$ cat src/rtl/vita_frame_assembler_pkg.sv
// Shared types and sync-code constants for the VITA frame assembler.
// Holds the FSM state enum and the decoder's 8-bit sync words.
package vita_frame_assembler_pkg;

  typedef enum logic [1:0] {
    ST_IDLE,
    ST_IN_LINE,
    ST_GAP
  } state_t;

  localparam logic [7:0] CODE_FS  = 8'hAA;
  localparam logic [7:0] CODE_FE  = 8'hCA;
  localparam logic [7:0] CODE_LS  = 8'h2A;
  localparam logic [7:0] CODE_LE  = 8'h4A;
  localparam logic [7:0] CODE_IMG = 8'h0D;

endpackage

$ cat src/rtl/vita_pixel_hold.sv
// One-pixel hold register: delays each pixel until the next one (eol=0)
// or an end event (eol=1) arrives. Ports: push/flush in, emit + pix_* out.
import vita_frame_assembler_pkg::*;

module vita_pixel_hold #(
  parameter int DATA_W = 10,
  parameter int COL_W  = 12
) (
  input  logic              pclock,
  input  logic              reset,
  input  logic              push,
  input  logic              flush,
  input  logic              sof,
  input  logic [DATA_W-1:0] din,
  input  logic [COL_W-1:0]  col,
  input  logic [COL_W-1:0]  row,
  output logic              emit,
  output logic              pix_valid,
  output logic              pix_sof,
  output logic              pix_eol,
  output logic [DATA_W-1:0] pix_data,
  output logic [COL_W-1:0]  pix_col,
  output logic [COL_W-1:0]  pix_row
);

  logic              full;
  logic [DATA_W-1:0] h_data;
  logic [COL_W-1:0]  h_col;
  logic [COL_W-1:0]  h_row;

  // push and flush are mutually exclusive by strobe precedence
  assign emit = full & (push | flush);

  always_ff @(posedge pclock or negedge reset) begin
    if (!reset) begin
      full      <= 1'b0;
      h_data    <= '0;
      h_col     <= '0;
      h_row     <= '0;
      pix_valid <= 1'b0;
      pix_sof   <= 1'b0;
      pix_eol   <= 1'b0;
      pix_data  <= '0;
      pix_col   <= '0;
      pix_row   <= '0;
    end else begin
      pix_valid <= emit;
      pix_sof   <= emit & sof;
      pix_eol   <= emit & flush;
      if (emit) begin
        pix_data <= h_data;
        pix_col  <= h_col;
        pix_row  <= h_row;
      end
      if (push) begin
        full   <= 1'b1;
        h_data <= din;
        h_col  <= col;
        h_row  <= row;
      end else if (flush) begin
        full <= 1'b0;
      end
    end
  end

endmodule

$ cat src/rtl/vita_frame_assembler.sv
// Assembles VITA sync-decoder strobes into a pixel stream with sof/eol,
// coordinates, window ID capture, line length and sticky error flags.
import vita_frame_assembler_pkg::*;

module vita_frame_assembler #(
  parameter int DATA_W      = 10,
  parameter int LINE_PIXELS = 1920,
  parameter int COL_W       = 12
) (
  input  logic              pclock,
  input  logic              reset,
  input  logic              FS,
  input  logic              FE,
  input  logic              LS,
  input  logic              LE,
  input  logic              IMG,
  input  logic              ID,
  input  logic              sync_bit,
  input  logic [DATA_W-1:0] data_in,
  output logic [DATA_W-1:0] pix_data,
  output logic              pix_valid,
  output logic              pix_sof,
  output logic              pix_eol,
  output logic [COL_W-1:0]  pix_col,
  output logic [COL_W-1:0]  pix_row,
  output logic [7:0]        window_id,
  output logic              frame_done,
  output logic [COL_W-1:0]  line_len,
  output logic              err_seq,
  output logic              err_len
);

  localparam logic [COL_W-1:0] CMAX = '1;

  state_t           state;
  logic [COL_W-1:0] col;
  logic [COL_W-1:0] row;
  logic [COL_W-1:0] row_nxt;
  logic             sof_pending;
  logic [7:0]       shift;
  logic             in_frame;
  logic             col_max;
  logic             len_bad;
  logic             push;
  logic             flush;
  logic             emit;

  assign in_frame = (state != ST_IDLE);
  assign col_max  = (col == CMAX);
  assign len_bad  = (32'(col) != LINE_PIXELS);
  assign row_nxt  = (row == CMAX) ? row : row + 1'b1;

  // any higher-priority strobe closes the held pixel; IMG only when alone
  assign flush = in_frame & (FS | FE | LE | LS);
  assign push  = (state == ST_IN_LINE) & IMG & ~col_max
               & ~(FS | FE | LE | LS);

  vita_pixel_hold #(
    .DATA_W(DATA_W),
    .COL_W (COL_W)
  ) u_hold (
    .pclock   (pclock),
    .reset    (reset),
    .push     (push),
    .flush    (flush),
    .sof      (sof_pending),
    .din      (data_in),
    .col      (col),
    .row      (row),
    .emit     (emit),
    .pix_valid(pix_valid),
    .pix_sof  (pix_sof),
    .pix_eol  (pix_eol),
    .pix_data (pix_data),
    .pix_col  (pix_col),
    .pix_row  (pix_row)
  );

  always_ff @(posedge pclock or negedge reset) begin
    if (!reset) begin
      state       <= ST_IDLE;
      col         <= '0;
      row         <= '0;
      sof_pending <= 1'b0;
      shift       <= '0;
      window_id   <= '0;
      frame_done  <= 1'b0;
      line_len    <= '0;
      err_seq     <= 1'b0;
      err_len     <= 1'b0;
    end else begin
      shift      <= {shift[6:0], sync_bit};
      frame_done <= 1'b0;
      if (ID) window_id <= {shift[6:0], sync_bit};
      if (emit) sof_pending <= 1'b0;
      if (FS) begin
        // restart from inside a frame is a sequence error
        state       <= ST_IN_LINE;
        col         <= '0;
        row         <= '0;
        sof_pending <= 1'b1;
        err_seq     <= in_frame;
        err_len     <= 1'b0;
      end else begin
        unique case (state)
          ST_IN_LINE: begin
            if (FE) begin
              state      <= ST_IDLE;
              line_len   <= col;
              frame_done <= 1'b1;
              if (len_bad) err_len <= 1'b1;
            end else if (LE) begin
              state    <= ST_GAP;
              line_len <= col;
              if (len_bad) err_len <= 1'b1;
            end else if (LS) begin
              err_seq <= 1'b1;
              row     <= row_nxt;
              col     <= '0;
            end else if (IMG) begin
              if (col_max) err_len <= 1'b1;
              else         col     <= col + 1'b1;
            end
          end
          ST_GAP: begin
            if (FE) begin
              state   <= ST_IDLE;
              err_seq <= 1'b1;
            end else if (LE) begin
              err_seq <= 1'b1;
            end else if (LS) begin
              state <= ST_IN_LINE;
              row   <= row_nxt;
              col   <= '0;
            end else if (IMG) begin
              err_seq <= 1'b1;
            end
          end
          default: ;
        endcase
      end
    end
  end

endmodule

$ cat config.mk
export PLATFORM = ihp-sg13g2
export DESIGN_NAME = vita_frame_assembler
export DESIGN_NICKNAME = d
export VERILOG_FILES = /design/src/rtl/vita_frame_assembler_pkg.sv /design/src/rtl/vita_pixel_hold.sv /design/src/rtl/vita_frame_assembler.sv
export SDC_FILE = /design/constraint.sdc
export NUM_CORES = 1
export LEC_CHECK = 0
export BUFFER_PORTS_ARGS = -buffer_cell sg13g2_buf_2
export CORE_MARGIN = 25
export CORE_UTILIZATION = 60
export DETAILED_ROUTE_END_ITERATION = 6
export GPL_TIMING_DRIVEN = 0
export PLACE_DENSITY = 0.87
export SETUP_SLACK_MARGIN = 0.05
export SLEW_MARGIN = 15
export SYNTH_ARGS = -nofsm -noshare
export SYNTH_HDL_FRONTEND = slang
export SYNTH_SLANG_ARGS = --single-unit
$ cat constraint.sdc
create_clock -name pclock -period 3.2 [get_ports pclock]
set_input_delay 0.16 -clock pclock [delete_from_list [all_inputs] [get_ports pclock]]
set_output_delay 0.16 -clock pclock [all_outputs]
set_load 0.05 [all_outputs]
== Word level (Yosys, flattened, before mapping) ==
Cells that the tools add are included.
Word-level totals
  register bits after elaboration: 129
  input port bits: 19
  logic and storage cells: 124
Operators by class
  $add $sub $neg: 2
  equality and inequality tests: 22
  mux-type cells: 49
  bitwise operators: 14
  reductions and logical operators: 17
Operators with widths (count)
  $mux 12: 17
  $add 12x1->12 const B: 2
  $eq 12x12->1 const B: 2
  $pmux 12 s2: 1
  $mux 1: 23
  $ne 4x4->1 const B: 5
  $ne 3x3->1 const B: 6
  $reduce_bool 2->1: 7
  $mux 2: 6
  $ne 12x11->1 const B: 1
  $ne 5x5->1 const B: 2
  $reduce_and 4->1: 2
  $reduce_and 8->1: 1
  $reduce_bool 4->1: 2
  $and 1x1->1: 7
  $ne 2x2->1 const B: 3
  $reduce_and 6->1: 1
  $reduce_and 5->1: 1
  $ne 4x3->1 const B: 1
  $or 1x1->1: 4
  $pmux 2 s2: 1
  $not 1->1: 3
  $reduce_and 3->1: 1
  $reduce_bool 3->1: 1
  4 further kinds: 4

== Logic depth before layout (Yosys ltp) ==
  word-level depth: 9
  gate-level depth with buffers: 10
  depth with buffers taken out: 6

== Hierarchy ==
A second synthesis with hierarchy kept.
Second synthesis, totals
  cell total of the unflattened synthesis: 415
  area, all modules: 9917.2 um2
Modules (own cells, without submodules)
  vita_pixel_hold: instances 1, cells each 155, area each 5025.9 um2
  vita_frame_assembler: instances 1, cells each 260, area each 4891.3 um2

== Worst setup path after synthesis ==
OpenSTA, ideal clock, no wires.
  path kind: register to register
  start: register col[2]
  end: register u_hold.pix_col[0]
  setup time: 123 ps
  arrival: 1198 ps
  data required time: 3077 ps
  path slack: 1879 ps
  cell stages (with the launch flop): 10
  buffers on the path: 4
  period minus slack after synthesis: 1321 ps
  cells stage by stage: dfrbpq_1 > buf_8 > nand4_1 > buf_2 > nor4_2 > nor2_1 > o21ai_1 > buf_4 > buf_8 > mux2_1
On the way
  longest elaborated chain between the ends: 6
RTL lines
  from (decl): line vita_frame_assembler.sv:36  | logic [COL_W-1:0] col;
  from (signal assigned): line vita_frame_assembler.sv:122  | else col <= col + 1'b1;
  $eq 12x12->1: line vita_frame_assembler.sv:49  | assign col_max = (col == CMAX);
  $not 1->1: line vita_frame_assembler.sv:55  | assign push = (state == ST_IN_LINE) & IMG & ~col_max
  $and 1x1->1: line vita_frame_assembler.sv:55
  $and 1x1->1: line vita_frame_assembler.sv:56  | & ~(FS | FE | LE | LS);
  $or 1x1->1: line vita_pixel_hold.sv:32  | assign emit = full & (push | flush);
  $and 1x1->1: line vita_pixel_hold.sv:32
  to (signal assigned): line vita_pixel_hold.sv:52  | pix_col <= h_col;
  to (decl): line vita_pixel_hold.sv:22  | output logic [COL_W-1:0] pix_col,
Every way passes these cells.
A chain may end at the register's enable or synchronous reset.

== Worst setup path after layout ==
  start: register col[3]
  end: register u_hold.h_row[5]
On the way
  longest elaborated chain between the ends: 4
RTL lines
  $eq 12x12->1: line vita_frame_assembler.sv:49
  $not 1->1: line vita_frame_assembler.sv:55
  $and 1x1->1: line vita_frame_assembler.sv:55
  $and 1x1->1: line vita_frame_assembler.sv:56
  to (signal assigned): line vita_pixel_hold.sv:59  | h_row <= row;
  to (decl): line vita_pixel_hold.sv:29  | logic [COL_W-1:0] h_row;
Every way passes these cells.

==> metrics.md <==
| Metric | Value |
|---|---|
| Gr usage total | `8.24%` |
| Share of cells above drive strength 1 | `23.8%` |
| Slew HR | `86.8%` |
| Synth-to-Final Area Change | `20.4%` |
| Clock Path Buffers | `3` |
| Synthesized Nets | `448` |
| Total gr overflow | `0` |
| Min-Delay Path Class | `in2reg` |
| Clock Tree Root | `buf_4` |
| Clk sinks | `129` |
| Final core utilization | `74.9%` |
| Ant diodes | `0` |
| Largest net degree at the start of global routing | `17` |
| First-pass DRT Iterations | `4` |
| Combinational Power Share | `7.3%` |
| DRC viols | `0` |
| CP Data Required Time | `3500 ps` |
| Metal3 WL | `8.32 mm` |
| Wl on Metal2 | `9.89 mm` |
| First-pass GRT wire length | `29.7 mm` |
| P_leak | `352 nW` |
| Nets | `626` |
| Crit. End Element | `flip-flop` |
| Status | `complete, but fails checks` |
| Max-fanout violation count | `1` |
| Ports | `79` |
| Critical path arrival | `2220 ps` |
| Setup Buffers After CTS | `0` |
| Final setup viols | `0` |
| Drt wl/cell | `31.0 um` |
| Switching share of power | `17.4%` |
| Period Utilization, post-route | `60.3%` |
| Crit Path Max Fanout | `8` |
| Sequential power share | `61.1%` |
| Yosys Warn Count | `1` |
| Gate count of the mapped netlist | `429` |
| Antenna Nets Post-Route | `0` |
| DRT iter0 DRCs | `251` |
| Max Cap Viol | `0` |
| Tap cells | `0` |
| Initial Util | `62.3%` |
| Unique masters post-synth | `31` |
| Total power | `0.00379 W` |
| DRT Wirelength | `18.8 mm` |
| Max-slew violations | `0` |
| Maximum VDD drop | `3.51 mV` |
| Full die area | `32000 um^2` |
| Hold Violations, Final | `0` |
| DP HPWL | `13.5 mm` |
| Metal4 wire len | `589 um` |
| Min Clock Period, post-route | `1930 ps` |
| Critical path class | `reg2reg` |
| RePlAce Congestion | `0.569` |
| Die W | `179 um` |
| Setup TNS | `0 ps` |
| P per Cell Area | `316 nW/um^2` |
| Commonest non-fill, non-tap cell in the layout | `dfrbpq_1` |
| Num CTS Buffers | `49` |
| Most frequent cells in the layout | `129 x dfrbpq_1, 83 x buf_2, 82 x mux2_1` |
| Max Freq | `519 MHz` |
| Core Area | `16000 um^2` |
| Register bit count reported by yosys | `129` |
| RSZ-0062 raised after global routing | `false` |
| Clk pwr share | `31.7%` |
| Sequential element share of the synthesized area | `63.5%` |
| Cell Rows | `33` |
| Synth Cell Area | `9950 um^2` |
| Vert. Die Dim | `179 um` |
| Clk slew on worst S/H paths | `40 ps` |
| Via Count | `3911` |
| Ys flop type | `dfrbpq_1` |
| Via-to-Cell Ratio | `6.45` |
| I/O Buffers | `75` |
| Clk_skew | `8.26 ps` |
| CP Launch Type | `flip-flop` |
| Tightest Pin Transition | `331 ps` |
| Psw | `0.000658 W` |
| Post-Syn Area per Cell | `23.2 um^2` |
| Failing checks | `fanout limit` |
| CTS tree | `done` |
| Vias in the first global route | `4198` |
| Int Pwr | `0.00313 W` |
| H-tree depth | `5` |
| Antenna violations before repair | `0` |
| Skew-Pair Late Insertion Delay | `420 ps` |
-- final timing paths --
check / cells after the start / slack (ps) / to / start
min in group asynchronous: 2 / 180 / frame_done$_DFF_PN0_ / reset
worst max-delay path: 9 / 1270 / u_hold.h_row[5]$_DFFE_PN0P_ / col[3]$_DFFE_PN0P_
worst max register to register: 9 / 1270 / u_hold.h_row[5]$_DFFE_PN0P_ / col[3]$_DFFE_PN0P_
worst min-delay path: 5 / 20 / state[1]$_DFFE_PN0P_ / LE
max in group asynchronous: 4 / 2520 / u_hold.pix_row[10]$_DFFE_PN0P_ / reset
worst min register to register: 0 / 210 / shift[3]$_DFF_PN0_ / shift[2]$_DFF_PN0_
-- cells in the mapped netlist (all sizes together), types with 2 or more instances --
cell type	instances	area, um^2
nor3	15	143
inv	12	78.0
nand3b	2	25.4
nor2	9	65.3
nand4	7	76.2
nand2	24	174
nor4	7	87.1
and4	2	29.0
nand3	12	109
xnor2	2	29.0
nand2b	2	18.1
a21oi	14	127
and3	2	25.4
or2	6	54.4
and2	7	63.5
o21ai	37	336
dfrbpq	129	6320
buf	33	405
xor2	5	72.6
nor2b	7	63.5
a21o	10	127
mux2	82	1490
a22oi	2	21.7
-- sequential cells by signal (all words and copies together) (netlist names), 2 cells and up --
name	cells
state	2
window_id	8
u_hold.pix_row	12
u_hold.pix_data	10
col	12
u_hold.h_data	10
u_hold.pix_col	12
shift	7
u_hold.h_row	12
row	12
line_len	12
u_hold.h_col	12
-- metal layers --
metal,GRT usage (%),vias up,part of all wire (%)
Metal1,-,1964,-
Metal3,12.9,94,44
Metal5,0,-,0
Metal2,20.6,1853,53
Metal4,0.400,0,3.1
-- cell type report --
cell class                      instances  area [um^2]
Sequential cell                       129         6320
Fill cell                             594         4010
Multi-Input combinational cell        255         3150
Timing Repair Buffer                  127         1170
Clock buffer                           49          856
Buffer                                 33          405
Inverter                               12         78.0
Clock inverter                          1         5.44
-- stage by stage --
stage | hold WS (ps) | setup WS, ps | cells | area (um^2)
floorplan | 192 | 1880 | 429 | 9950
global placement | 195 | 1290 | 504 | 10600
detailed placement | 201 | 1320 | 544 | 10900
CTS | 3.05 | 1290 | 606 | 12000
global route | 23.5 | 1130 | 606 | 12000
finish | 20.2 | 1270 | 606 | 12000
-- power by group through the flow --
| stage | Clock, W | Combinational [W] | Sequential (W) |
|---|---|---|---|
| finish | 0.00120 | 0.000275 | 0.00231 |
| global route | 0.00129 | 0.000294 | 0.00232 |
| CTS | 0.00120 | 0.000274 | 0.00231 |
| detailed placement | 0 | 0.000263 | 0.00233 |
| global placement | 0 | 0.000245 | 0.00234 |
| floorplan | 0 | 0.0000924 | 0.00240 |
-- kinds of logic after synthesis --
group	after synthesis	share of synthesized area, %
buffers and inverters	45	4.85
AOI/OAI and AO/OA	64	6.29
and+or+nand+nor	102	9.39
DFF	129	63.5
muxes	82	14.9
xor gates and xnor gates	7	1.02
-- worst max-delay path, stage by stage (launching register included) --
cell and delay (ps):
dfrbpq_1 270, nand4_1 140, buf_2 130, nor4_2 240, nand2b_1 150, buf_2 90, buf_1 170, buf_2 150
buf_1 240, mux2_1 220
-- what timing repair did --
item	in CTS	in global routing
gates resized for setup	0	0
hold buffers	12	0
endpoints found under the hold margin	14	0
Note: power is estimated with default switching activity, not from simulation.
